$ cat src/rtl/mem_access.sv
// Memory-access pipeline stage: formats loads/stores for a ready-handshaked data bus,
// flags misaligned accesses and stalls the pipeline until the bus transaction completes.
module mem_access #(
    parameter bit BIG_ENDIAN = 1'b0
) (
    input  logic        clk,
    input  logic        rst,
    input  logic        stall,
    input  logic        flush,
    input  logic [31:0] mem_pc,
    input  logic [7:0]  mem_aluop,
    input  logic [31:0] mem_alures,
    input  logic [31:0] mem_wdata,
    input  logic [4:0]  mem_wraddr,
    input  logic        mem_wreg,
    output logic [31:0] out_memdata,
    output logic        out_wreg,
    output logic        stallreq,
    output logic        exc_adel,
    output logic        exc_ades,
    output logic [31:0] badvaddr,
    output logic        dbus_en,
    output logic [3:0]  dbus_wen,
    output logic [31:0] dbus_addr,
    output logic [31:0] dbus_wdata,
    input  logic [31:0] dbus_rdata,
    input  logic        dbus_ready
);

    localparam logic [7:0] OP_LB  = 8'h20;
    localparam logic [7:0] OP_LH  = 8'h21;
    localparam logic [7:0] OP_LW  = 8'h23;
    localparam logic [7:0] OP_LBU = 8'h24;
    localparam logic [7:0] OP_LHU = 8'h25;
    localparam logic [7:0] OP_SB  = 8'h28;
    localparam logic [7:0] OP_SH  = 8'h29;
    localparam logic [7:0] OP_SW  = 8'h2B;

    typedef enum logic [1:0] {
        S_IDLE  = 2'd0,
        S_WAIT  = 2'd1,
        S_DONE  = 2'd2,
        S_DRAIN = 2'd3
    } state_t;

    function automatic logic [31:0] load_fmt(input logic [7:0] op, input logic [1:0] bl,
                                             input logic hl, input logic [31:0] w);
        logic [7:0]  b;
        logic [15:0] h;
        b = w[{bl, 3'b000} +: 8];
        h = w[{hl, 4'b0000} +: 16];
        case (op)
            OP_LB:   load_fmt = {{24{b[7]}}, b};
            OP_LBU:  load_fmt = {24'h0, b};
            OP_LH:   load_fmt = {{16{h[15]}}, h};
            OP_LHU:  load_fmt = {16'h0, h};
            OP_LW:   load_fmt = w;
            default: load_fmt = 32'h0;
        endcase
    endfunction

    function automatic logic [3:0] store_wen(input logic [7:0] op, input logic [1:0] bl,
                                             input logic hl);
        case (op)
            OP_SB:   store_wen = 4'b0001 << bl;
            OP_SH:   store_wen = hl ? 4'b1100 : 4'b0011;
            OP_SW:   store_wen = 4'b1111;
            default: store_wen = 4'b0000;
        endcase
    endfunction

    function automatic logic [31:0] store_data(input logic [7:0] op, input logic [31:0] wd);
        case (op)
            OP_SB:   store_data = {4{wd[7:0]}};
            OP_SH:   store_data = {2{wd[15:0]}};
            OP_SW:   store_data = wd;
            default: store_data = 32'h0;
        endcase
    endfunction

    state_t      state_q, state_d;
    logic [31:0] buf_q, buf_d;
    logic [7:0]  op_q, op_d;
    logic [1:0]  bl_q, bl_d;
    logic        hl_q, hl_d;
    logic [31:0] addr_q, addr_d;
    logic [3:0]  wen_q, wen_d;
    logic [31:0] wdata_q, wdata_d;

    logic        is_load, is_store, is_half, is_word, misalign;
    logic [1:0]  bl;
    logic        hl;
    logic        unused_inputs;

    assign unused_inputs = ^{mem_pc, mem_wraddr};

    assign is_load  = (mem_aluop == OP_LB) || (mem_aluop == OP_LBU) || (mem_aluop == OP_LH) ||
                      (mem_aluop == OP_LHU) || (mem_aluop == OP_LW);
    assign is_store = (mem_aluop == OP_SB) || (mem_aluop == OP_SH) || (mem_aluop == OP_SW);
    assign is_half  = (mem_aluop == OP_LH) || (mem_aluop == OP_LHU) || (mem_aluop == OP_SH);
    assign is_word  = (mem_aluop == OP_LW) || (mem_aluop == OP_SW);
    assign misalign = (is_half && mem_alures[0]) || (is_word && (mem_alures[1:0] != 2'b00));
    // Lane indices are mirrored for a big-endian bus
    assign bl       = BIG_ENDIAN ? ~mem_alures[1:0] : mem_alures[1:0];
    assign hl       = BIG_ENDIAN ? ~mem_alures[1] : mem_alures[1];

    // Next-state, request capture and output decode
    always_comb begin
        state_d     = state_q;
        buf_d       = buf_q;
        op_d        = op_q;
        bl_d        = bl_q;
        hl_d        = hl_q;
        addr_d      = addr_q;
        wen_d       = wen_q;
        wdata_d     = wdata_q;
        out_memdata = 32'h0;
        out_wreg    = mem_wreg;
        stallreq    = 1'b0;
        exc_adel    = 1'b0;
        exc_ades    = 1'b0;
        badvaddr    = 32'h0;
        dbus_en     = 1'b0;
        dbus_wen    = 4'h0;
        dbus_addr   = 32'h0;
        dbus_wdata  = 32'h0;
        if (rst) begin
            state_d  = S_IDLE;
            buf_d    = 32'h0;
            out_wreg = 1'b0;
        end else begin
            case (state_q)
                S_IDLE: begin
                    if (flush) begin
                        out_wreg = 1'b0;
                    end else if ((is_load || is_store) && misalign) begin
                        exc_adel = is_load;
                        exc_ades = is_store;
                        badvaddr = mem_alures;
                        out_wreg = 1'b0;
                    end else if (is_load || is_store) begin
                        op_d       = mem_aluop;
                        bl_d       = bl;
                        hl_d       = hl;
                        addr_d     = {mem_alures[31:2], 2'b00};
                        wen_d      = store_wen(mem_aluop, bl, hl);
                        wdata_d    = store_data(mem_aluop, mem_wdata);
                        dbus_en    = 1'b1;
                        dbus_addr  = addr_d;
                        dbus_wen   = wen_d;
                        dbus_wdata = wdata_d;
                        stallreq   = 1'b1;
                        state_d    = S_WAIT;
                    end else begin
                        state_d = S_IDLE;
                    end
                end
                S_WAIT: begin
                    dbus_en    = 1'b1;
                    dbus_addr  = addr_q;
                    dbus_wen   = wen_q;
                    dbus_wdata = wdata_q;
                    stallreq   = 1'b1;
                    if (flush) begin
                        out_wreg = 1'b0;
                        state_d  = dbus_ready ? S_IDLE : S_DRAIN;
                    end else if (dbus_ready) begin
                        buf_d   = dbus_rdata;
                        state_d = S_DONE;
                    end else begin
                        state_d = S_WAIT;
                    end
                end
                S_DONE: begin
                    out_memdata = load_fmt(op_q, bl_q, hl_q, buf_q);
                    if (flush) begin
                        out_wreg = 1'b0;
                        state_d  = S_IDLE;
                    end else if (!stall) begin
                        state_d = S_IDLE;
                    end else begin
                        state_d = S_DONE;
                    end
                end
                S_DRAIN: begin
                    // The flushed request must still complete on the bus; its data is dropped
                    dbus_en    = 1'b1;
                    dbus_addr  = addr_q;
                    dbus_wen   = wen_q;
                    dbus_wdata = wdata_q;
                    stallreq   = 1'b1;
                    out_wreg   = 1'b0;
                    if (dbus_ready) begin
                        state_d = S_IDLE;
                    end else begin
                        state_d = S_DRAIN;
                    end
                end
                default: state_d = S_IDLE;
            endcase
        end
    end

    // State, captured request and read buffer registers
    always_ff @(posedge clk) begin
        if (rst) begin
            state_q <= S_IDLE;
            buf_q   <= 32'h0;
            op_q    <= 8'h0;
            bl_q    <= 2'b00;
            hl_q    <= 1'b0;
            addr_q  <= 32'h0;
            wen_q   <= 4'h0;
            wdata_q <= 32'h0;
        end else begin
            state_q <= state_d;
            buf_q   <= buf_d;
            op_q    <= op_d;
            bl_q    <= bl_d;
            hl_q    <= hl_d;
            addr_q  <= addr_d;
            wen_q   <= wen_d;
            wdata_q <= wdata_d;
        end
    end

endmodule

$ cat config.mk
export PLATFORM = asap7
export DESIGN_NAME = mem_access
export DESIGN_NICKNAME = d
export VERILOG_FILES = /design/src/rtl/mem_access.sv
export SDC_FILE = /design/constraint.sdc
export NUM_CORES = 1
export LEC_CHECK = 0
export ABC_AREA = 0
export BUFFER_PORTS_ARGS = -buffer_cell BUFx2_ASAP7_75t_R
export CAP_MARGIN = 25
export CORE_ASPECT_RATIO = 1.75
export CORE_MARGIN = 0.5
export CORE_UTILIZATION = 39
export CORNER = BC
export CTS_CLUSTER_SIZE = 30
export DETAILED_ROUTE_END_ITERATION = 10
export PLACE_DENSITY = 0.72
export SLEW_MARGIN = 10
export SYNTH_ARGS = -nofsm -noshare
export SYNTH_HDL_FRONTEND = slang
export SYNTH_SLANG_ARGS = --single-unit
$ cat constraint.sdc
# times in ps, capacitances in fF
create_clock -name clk -period 200 [get_ports clk]
set_input_delay 10 -clock clk [delete_from_list [all_inputs] [get_ports clk]]
set_output_delay 10 -clock clk [all_outputs]
set_load 0.5 [all_outputs]
==> metrics, run 1 <==
status=finished, violations left; violations in the final reports=setup timing; most common cell after layout, fill and taps aside=BUFx2; largest net degree at the start of global routing=53; nature of the critical path endpoint=output pin; ys async rst share=0%; worst hold slack=~2.8 ps; WL M3=between 1.5 and 2 mm; Worst Path Arrival=240 ps; Synth Cell Area=roughly 100 µm²; VDD IR max=0.00525 V; Area growth, synth to finish=49.3%; NumNets Final=1460; Clock Latency Late Sink=roughly 53 ps; max-cap viol count=0; DR WL/cell=around 2.1 µm; CTS tree=built; Seq/Total Area, Yosys=about a third; Clock Skew=4.79 ps; CTS clk-pin slew, worst paths=25 ps; CTS root buf=BUFx4; DP HPWL=between 2 and 2.5 mm; GPL Wtd Cong=a little under 0.6; Max stage delay on crit path=approximately 42 ps; crit share post-route=125%; FILL cells=roughly 1200; final worst path period need=250 ps; die width=around 13 µm; DR DRC count=0; wire length of the first global-routing pass=about 4.6 mm; Distinct cells, synth=32; Finished Layout Cells=~1500; H-Tree Depth=3; # placed instances=roughly 1200; Final setup viols=~140; most frequent CP cell=BUFx3; CP startpoint kind=flip-flop; Achievable Freq=about 4000 MHz; Core Region=248 µm²; Slowest cell on crit path=DFFHQNx1; die footprint=about 290 µm²; Rows=between 70 and 80; Initial Util=39.7%; drt pass-1 iters=4; synthesis warning total=1; Syn Inst Count=800; share of post-route cells with drive strength above 1=63.7%; P per Cell Area=11500 nW/µm²; Slew Viols, Final=0; total number of vias=approximately 10000; antenna-violating nets left=0; Worst EP required=190 ps; die span in y=22.0 µm; I/O pin count=284; RSZ-0062 raised after global routing=true; GRT Residual Overflow=0; n_diodes=0; M4 WL=285 µm; Min-Delay Path Class=primary input to flip-flop; DR iter-0 viols=about 180; most frequent cells in the layout=BUFx2, BUFx3, DFFHQNx1, INVx1, AND2x2; All-Layer GR Usage=approximately 13%; dominant synthesized flop cell=DFFHQNx1; worst-path fanout max=5; kind of critical path=flip-flop to output pin; IO Port Bufs=between 200 and 250; Leak Pwr=0.107 µW; final WL=approximately 3.1 mm; CP cell instances=AND2x2 -> AND4x1 -> OA21x2 -> AND3x4 -> BUFx3 -> AO32x1 -> BUFx3; final setup margin=-49.6 ps; CTS Buf Count=9; FF+latch count, synth=110; Worst slew margin=roughly 69%; vias in the first global route=9521; M2 WL=approximately 940 µm; clk sinks=110; Worst-Margin Slew=99.8 ps; clock buffer depth=2; Final Hold Vio Count=0; vias per cell=just under 7; syn_area_per_cell=~0.12 µm²
-- area by class of cell --
class	instances	area, µm²	share of cell area, %
clock buffer	13	1.94	1.32
clock inverter	3	0.350	0.238
inverter	92	4.07	2.77
multi-input combinational	525	57.8	39.3
sequential	110	32.1	21.8
tap	154	4.49	3.06
tie	2	0.0875	0.0595
timing repair buffer	573	46.2	31.4
-- synthesized netlist by cell type, types with 4 or more instances --
library cell  count  share of area, %
BUFx3             6              0.53
AOI21x1          46               5.5
AND5x1            7              0.83
OR3x1            25               2.2
AND3x1           27               2.4
AO32x1           59               7.0
BUFx2            51               3.8
BUFx4f            4              0.47
AO21x1           42               3.7
AO22x2           38               5.6
OR4x1             4              0.41
AND2x2           67               6.0
OA21x2           51               5.3
AO22x1           16               2.1
OAI22x1          12               1.8
OA211x2          44               5.2
DFFHQNx1        110                33
AO222x2           5              0.89
NAND2x1          31               2.8
NOR2x1           22               2.0
INVx1            92               4.1
OR2x2            14               1.2
BUFx6f           13               1.9
-- state kept, by name, summed over array words and instances (netlist names) --
name	cells
addr_q	30
bl_q	2
buf_q	32
op_q	8
state_q	2
wdata_q	32
wen_q	4
-- critical path, delay by kind of cell (launching register included) --
family / cells / cell delay [ps]
and+or+nand+nor: 3 / 69
DFF: 1 / 42
AOI/OAI and AO/OA: 2 / 40
buffers and inverters: 2 / 31
-- timing repair --
action	CTS	global route
endpoints found under the hold margin	90	4
gates resized for setup	119	26
setup buffers	20	11
setup endpoints to repair	135	166
pin swaps	37	50
gates cloned	6	7
hold buffers	231	4
-- path summary, 6_finish.rpt --
check,depth (start not counted),slack (ps),to,from
max,7,-50,dbus_addr[20],state_q[1]$_SDFFE_PP0P_
min,5,3,wdata_q[22]$_SDFFE_PP0P_,mem_wdata[22]
max reg2reg,9,-0.03,wdata_q[26]$_SDFFE_PP0P_,state_q[1]$_SDFFE_PP0P_
min reg2reg,1,36,wdata_q[17]$_SDFFE_PP0P_,wdata_q[17]$_SDFFE_PP0P_
-- through the flow --
step                power, µW  worst slack, ps  instance area (µm²)  utilization (%)  setup TNS, ps
finish                   1690            -49.6                  147             59.2          -5282
global route             1730            -56.5                  147             59.2          -6392
CTS                      1680            -49.9                  144             58.1          -5437
detailed placement       1050             4.40                  120             48.3              0
global placement         1050             4.68                  120             48.3              0
floorplan                 977             5.04                 98.5                -              0
-- kinds of logic (layout without fill, tap and decap cells) --
family | after synthesis | count (layout) | synth area share [%]
AOI/OAI and AO/OA | 319 | 319 | 37.9
buffers and inverters | 166 | 681 | 10.8
DFF | 110 | 110 | 32.6
other | 1 | 2 | 0.0444
and+or+nand+nor | 204 | 206 | 18.6
-- routing by layer --
layer | GRT usage, % | part of all wire [%]
M7 | 0 | 0
M6 | 0 | 0
M5 | 4.40 | 4.9
M4 | 2.93 | 9.2
M3 | 29.7 | 56
M2 | 23.8 | 30
-- power by group --
part	switching [µW]	total (µW)	internal (µW)
clock network	310	579	269
logic	136	284	148
registers	2.32	832	829
total	448	1690	1250
(Power assumes the default switching activity.)
==> inputs of run 2 (changes only) <==
--- a/config.mk
+++ b/config.mk
@@ -14,7 +14,7 @@
 export CORNER = BC
 export CTS_CLUSTER_SIZE = 30
 export DETAILED_ROUTE_END_ITERATION = 10
-export PLACE_DENSITY = 0.72
+export PLACE_DENSITY = 0.7
 export SLEW_MARGIN = 10
 export SYNTH_ARGS = -nofsm -noshare
 export SYNTH_HDL_FRONTEND = slang
==> constraint.sdc (replaced) <==
# times in ps, capacitances in fF
create_clock -name clk -period 321 [get_ports clk]
set_input_delay 16.05 -clock clk [delete_from_list [all_inputs] [get_ports clk]]
set_output_delay 16.05 -clock clk [all_outputs]
set_load 0.5 [all_outputs]
==> run 2 against run 1 <==
The run now ends clean. Routed wire length is 6.8% lower. Critical endpoint is now dbus_addr[18]. Via count fell by 6.8%. Global-route usage down 0.71 points. Non-clock buffer count decreased by 133. Clock power is 30% lower. Combinational power fell by 46%. Clock skew decreased by 0.98 ps. First-iteration DRC count shrank 5.4%. Largest cell class unchanged. Worst setup slack improved by 64 ps. Core utilization is 6.1 points lower. Hold slack gained 0.93 ps. Total power down 36%.
==> metrics, run 2 (synthesis results as in run 1) <==
Initial Util=39.7% (unchanged); GPL Wtd Cong=0.561 (-3.2%); Slew Viols, Final=0 (unchanged); GRT Residual Overflow=0 (unchanged); Final setup viols=0 (-100%); vias per cell=7.10 (+2.6%); kind of critical path=flip-flop to output pin; DR WL/cell=2.16 µm (+2.5%); total number of vias=9494 (-6.8%); DR iter-0 viols=174 (-5.4%); NumNets Final=1326 (-9.2%); Worst-Margin Slew=140 ps (+40.2 ps); final WL=2.88 mm (-6.8%); Final Hold Vio Count=0 (unchanged); vias in the first global route=8986 (-5.6%); most frequent cells in the layout=BUFx2, DFFHQNx1, INVx1, AND2x2, AO32x1; DP HPWL=1.97 mm (-4.3%); Area growth, synth to finish=33.8%; most common cell after layout, fill and taps aside=BUFx2; Rows=77 (unchanged); DR DRC count=0 (unchanged); Worst Path Arrival=291 ps (+51 ps); Finished Layout Cells=1338 (-9.1%); n_diodes=0 (unchanged); worst-path fanout max=30 (+25); Worst EP required=305 ps (+115 ps); Setup TNS=0 ps (+5282 ps); die span in y=22.0 µm (unchanged); status=finished clean; Core Region=248 µm² (unchanged); CTS tree=built; Leak Pwr=0.0881 µW (-18%); I/O pin count=284 (unchanged); die width=13.0 µm (unchanged); WL M3=1.53 mm (-11%); antenna-violating nets left=0 (unchanged); crit share post-route=a little over nine tenths; All-Layer GR Usage=12.0% (-0.71 points); P per Cell Area=8180 nW/µm² (-29%); Achievable Freq=around 3300 MHz; FILL cells=1305 (+8.9%); drt pass-1 iters=4 (unchanged); CP startpoint kind=flip-flop; # placed instances=1140 (-3.3%); wire length of the first global-routing pass=4.36 mm (-5.3%); Clock Skew=3.81 ps (-0.980 ps); nature of the critical path endpoint=output pin; final worst path period need=307 ps; die footprint=286 µm² (unchanged); Worst slew margin=56.3% (-13 points); max-cap viol count=0 (unchanged); share of post-route cells with drive strength above 1=57.4% (-6.3 points); clk sinks=110 (unchanged); largest net degree at the start of global routing=66 (+25%); RSZ-0062 raised after global routing=false; H-Tree Depth=3 (unchanged); clock buffer depth=2 (unchanged); CTS clk-pin slew, worst paths=23 ps (-2 ps); Post-CTS Setup Repair Bufs=0 (-100%); IO Port Bufs=244 (unchanged); Min-Delay Path Class=primary input to flip-flop; CTS root buf=BUFx4; worst hold slack=3.72 ps (+0.932 ps); Core Util, Final=53.1% (-6.1 points); Clock Latency Late Sink=51 ps (-2 ps); CTS Buf Count=9 (unchanged); M4 WL=257 µm (-9.8%); M2 WL=923 µm (-1.4%); VDD IR max=0.00299 V (-43%); largest registers=buf_q: 32 flops, wdata_q: 32 flops, addr_q: 30 flops
-- run 2: cell types whose count changed in the layout (fill, tap and decap cells not counted), sizes merged --
cell / previous run / this run
INV: 95 / 93
AND2: 68 / 67
BUF: 586 / 455
-- run 2: worst max-delay path: stages, from the launching register on --
cell      delay, ps
DFFHQNx1         52
AND2x2           24
AND4x1           28
OA21x2           39
AND3x4           37
AO32x1           29
BUFx2            15
-- run 2: stage by stage --
| step | setup WS, ps | total power (µW) | instance area, µm² |
|---|---|---|---|
| after CTS | 1.90 | 1080 | 132 |
| after floorplan | 122 | 609 | 98.5 |
| after global placement | 65.9 | 648 | 116 |
| after global routing | 6.72 | 1100 | 132 |
| final | 14.2 | 1080 | 132 |
| after detailed placement | 63.3 | 648 | 116 |
-- run 2: final timing paths --
check	from	end	slack (ps)	cells after the start
max	state_q[1]$_SDFFE_PP0P_	dbus_addr[18]	14	6
max reg2reg	state_q[1]$_SDFFE_PP0P_	addr_q[28]$_SDFFE_PP0P_	62	6
min	mem_wdata[9]	wdata_q[9]$_SDFFE_PP0P_	4	4
min reg2reg	wdata_q[20]$_SDFFE_PP0P_	wdata_q[20]$_SDFFE_PP0P_	36	1
-- run 2: timing repair --
| item | 4_1_cts | 5_1_grt |
|---|---|---|
| hold buffers | 181 | 0 |
| hold endpoints to repair | 83 | 0 |
| endpoints found under the setup margin | 0 | 24 |
| gates resized for setup | 0 | 0 |
-- run 2: cell type report --
type	instances	area (µm²)	area share, %
Clock inverter	1	0.102	0.0775
Tie cell	2	0.0875	0.0664
Timing Repair Buffer	440	32.5	24.7
Sequential cell	110	32.1	24.4
Clock buffer	15	2.61	1.98
Tap cell	154	4.49	3.41
Inverter	92	4.04	3.07
Multi-Input combinational cell	524	55.8	42.4
-- run 2: report_power, final --
group | leakage [µW] | total [µW] | internal, µW | switching, µW
clock | 0.00245 | 407 | 223 | 184
sequential | 0.0181 | 518 | 517 | 1.79
combinational | 0.0675 | 153 | 75.5 | 77.0
total | 0.0881 | 1080 | 815 | 263
-- run 2: layer usage --
layer,GRT usage (%),part of all wire (%),vias to the layer above
M7,0,0,-
M6,0,0,0
M5,4.96,5.9,0
M4,2.49,8.9,176
M3,26.8,53,669
M2,23.5,32,4994
M1,-,-,3655
==> inputs of run 3 (changes only) <==
--- a/config.mk
+++ b/config.mk
@@ -15,6 +15,7 @@
 export CTS_CLUSTER_SIZE = 30
 export DETAILED_ROUTE_END_ITERATION = 10
 export PLACE_DENSITY = 0.7
+export SKIP_LAST_GASP = 1
 export SLEW_MARGIN = 10
 export SYNTH_ARGS = -nofsm -noshare
 export SYNTH_HDL_FRONTEND = slang
==> constraint.sdc (replaced) <==
# times in ps, capacitances in fF
create_clock -name clk -period 310 [get_ports clk]
set_input_delay 15.5 -clock clk [delete_from_list [all_inputs] [get_ports clk]]
set_output_delay 15.5 -clock clk [all_outputs]
set_load 0.5 [all_outputs]
==> run 3 against run 2 <==
Largest power group unchanged. Clock skew shrank 0.085 ps. Sequential power grew 4%. Die area is the same. First-iteration DRC count grew 14%. Register-to-register slack lost 30 ps.
==> metrics, run 3 (synthesis results as in run 1) <==
NetSw=273 µW (+4.0%); share of power burned in registers=50.3% (+2.2 points); RSZ-0062 raised after global routing=false; die width=13.0 µm (unchanged); CTS tree=built; drt pass-1 iters=4 (unchanged); share of post-route cells with drive strength above 1=57.5% (about the same); All-Layer GR Usage=12.1% (+0.084 points); H-Tree Depth=3 (unchanged); n_diodes=0 (unchanged); CP bufs+invs=2 (+1); worst-path fanout max=12 (-60%); Worst slew margin=58.4% (+2.2 points); Hold Path End=state_q[1]$_SDFFE_PP0P_; Slowest cell on crit path=DFFHQNx1; nature of the critical path endpoint=output pin; I/O pin count=284 (unchanged); most common cell after layout, fill and taps aside=BUFx2; Max stage delay on crit path=68 ps (+16 ps); DR iter-0 viols=199 (+14%); Worst R2R End=buf_q[1]$_SDFFE_PP0P_; worst hold slack=2.52 ps (-1.20 ps); pre-CTS setup slack=43.5 ps (-19.8 ps); Leak Pwr=0.0875 µW (-0.70%); VDD IR max=0.00394 V (+32%); Slew Viols, Final=0 (unchanged); GPL Wtd Cong=0.559 (-0.27%); clock buffer depth=2 (unchanged); NumNets Final=1325 (-0.075%); Clock Latency Late Sink=51 ps (about the same); crit share post-route=94.5%; reg-to-reg slack, setup=32 ps (-30 ps); largest net degree at the start of global routing=71 (+7.6%); largest registers=buf_q: 32 flops, wdata_q: 32 flops, addr_q: 30 flops; Achievable Freq=3420 MHz; Worst Path Arrival=277 ps (-13 ps); Critical R2R Launch=state_q[0]$_SDFFE_PP0P_; Comb pwr share=14.8% (+0.6 points); M4 WL=237 µm (-7.8%); Setup TNS=0 ps (unchanged); wire length of the first global-routing pass=4.38 mm (+0.50%); CP delay by family, top=compound AO/OA/AOI/OAI gates; die span in y=22.0 µm (unchanged); final setup margin=17.2 ps (+2.97 ps); final worst path period need=around 300 ps; GRT Residual Overflow=0 (unchanged); Hold Crit Start=stall; CP startpoint kind=flip-flop; P per Cell Area=8120 nW/µm² (-0.73%); Switching Share=25.6% (+1.2 points); CTS root buf=BUFx4; Final Hold Vio Count=0 (unchanged); Rows=77 (unchanged); CTS Buf Count=9 (unchanged); DR DRC count=0 (unchanged); total number of vias=9492 (-0.021%); Hold Crit Depth=4 (unchanged); Worst-Margin Slew=133 ps (-6.99 ps); clk sinks=110 (unchanged); Area growth, synth to finish=33.5%; Int Pwr=794 µW (-2.6%); DP HPWL=1.96 mm (-0.63%); WL M3=1.54 mm (+0.13%); Worst EP required=295 ps (-10 ps); vias per cell=7.10 (about the same); most frequent cells in the layout=BUFx2, DFFHQNx1, INVx1, AND2x2, AO32x1; IO Port Bufs=244 (unchanged); vias in the first global route=8833 (-1.7%); total power=1070 µW (-0.99%); R2R cell count=6 (unchanged); DR WL/cell=2.14 µm (-0.72%); M2 WL=945 µm (+2.4%); max-cap viol count=0 (unchanged); Core Region=248 µm² (unchanged); status=finished clean; CTS clk-pin slew, worst paths=24 ps (about the same); Final setup viols=0 (unchanged); Min-Delay Path Class=primary input to flip-flop; Initial Util=39.7% (unchanged); CP cell instances=NAND2x1 -> OA211x2 -> OA211x2 -> AOI21x1 -> BUFx10 -> AOI21x1 -> BUFx2; Clock power frac=34.9% (-2.8 points); final WL=2.86 mm (-0.80%); kind of critical path=flip-flop to output pin; antenna-violating nets left=0 (unchanged); FILL cells=1254 (-3.9%); die footprint=286 µm² (unchanged); Clock Skew=3.72 ps (-0.0852 ps)
run 3: tightest hold or removal path: stages:
cell,delay (ps)
BUFx2,11
AND3x1,11
AO21x1,12
AO32x1,18
run 3: power groups by stage:
stage	Combinational (µW)	Sequential [µW]	Clock [µW]
6_report	158	537	372
5_1_grt	165	537	388
4_1_cts	157	537	376
3_5_place_dp	112	559	0
3_3_place_gp	112	559	0
2_1_floorplan	72.1	559	0
run 3: how the worst max path moves through the flow:
stage	from	endpoint	slack, ps	depth (start not counted)
finish	bl_q[1]$_SDFFE_PP0P_	out_memdata[31]	17	7
global route	bl_q[1]$_SDFFE_PP0P_	out_memdata[31]	5	7
CTS	op_q[3]$_SDFFE_PP0P_	out_memdata[31]	7	7
detailed placement	state_q[0]$_SDFFE_PP0P_	buf_q[30]$_SDFFE_PP0P_	43	7
global placement	state_q[0]$_SDFFE_PP0P_	buf_q[20]$_SDFFE_PP0P_	47	6
floorplan	op_q[4]$_SDFFE_PP0P_	out_memdata[21]	111	7
run 3: stage by stage:
stage	std cells	utilization (%)	instance area, µm²
finish	1337	53.0	131
global route	1337	53.0	131
CTS	1333	52.7	131
detailed placement	1139	46.6	116
global placement	1138	46.5	115
floorplan	801	-	98.5
run 3: what timing repair did:
| item | CTS | global route |
|---|---|---|
| pin swaps | 1 | 0 |
| endpoints found under the setup margin | 26 | 34 |
| gates resized for setup | 0 | 1 |
| cloned | 1 | 0 |
| setup buffers | 0 | 4 |
| endpoints found under the hold margin | 83 | 0 |
| hold buffers | 177 | 0 |
run 3: area by class of cell:
type | instances | area, µm² | share of cell area [%]
Clock buffer | 14 | 2.10 | 1.60
Clock inverter | 2 | 0.190 | 0.144
Inverter | 92 | 4.04 | 3.07
Multi-Input combinational cell | 524 | 56.0 | 42.6
Sequential cell | 110 | 32.1 | 24.4
Tap cell | 154 | 4.49 | 3.42
Tie cell | 2 | 0.0875 | 0.0666
Timing Repair Buffer | 439 | 32.4 | 24.7
run 3: routing by layer:
| metal | share of wire, % | track usage, % |
|---|---|---|
| M7 | 0 | 0 |
| M6 | 0 | 0 |
| M5 | 5.0 | 4.17 |
| M4 | 8.3 | 2.22 |
| M3 | 54 | 27.3 |
| M2 | 33 | 24.4 |
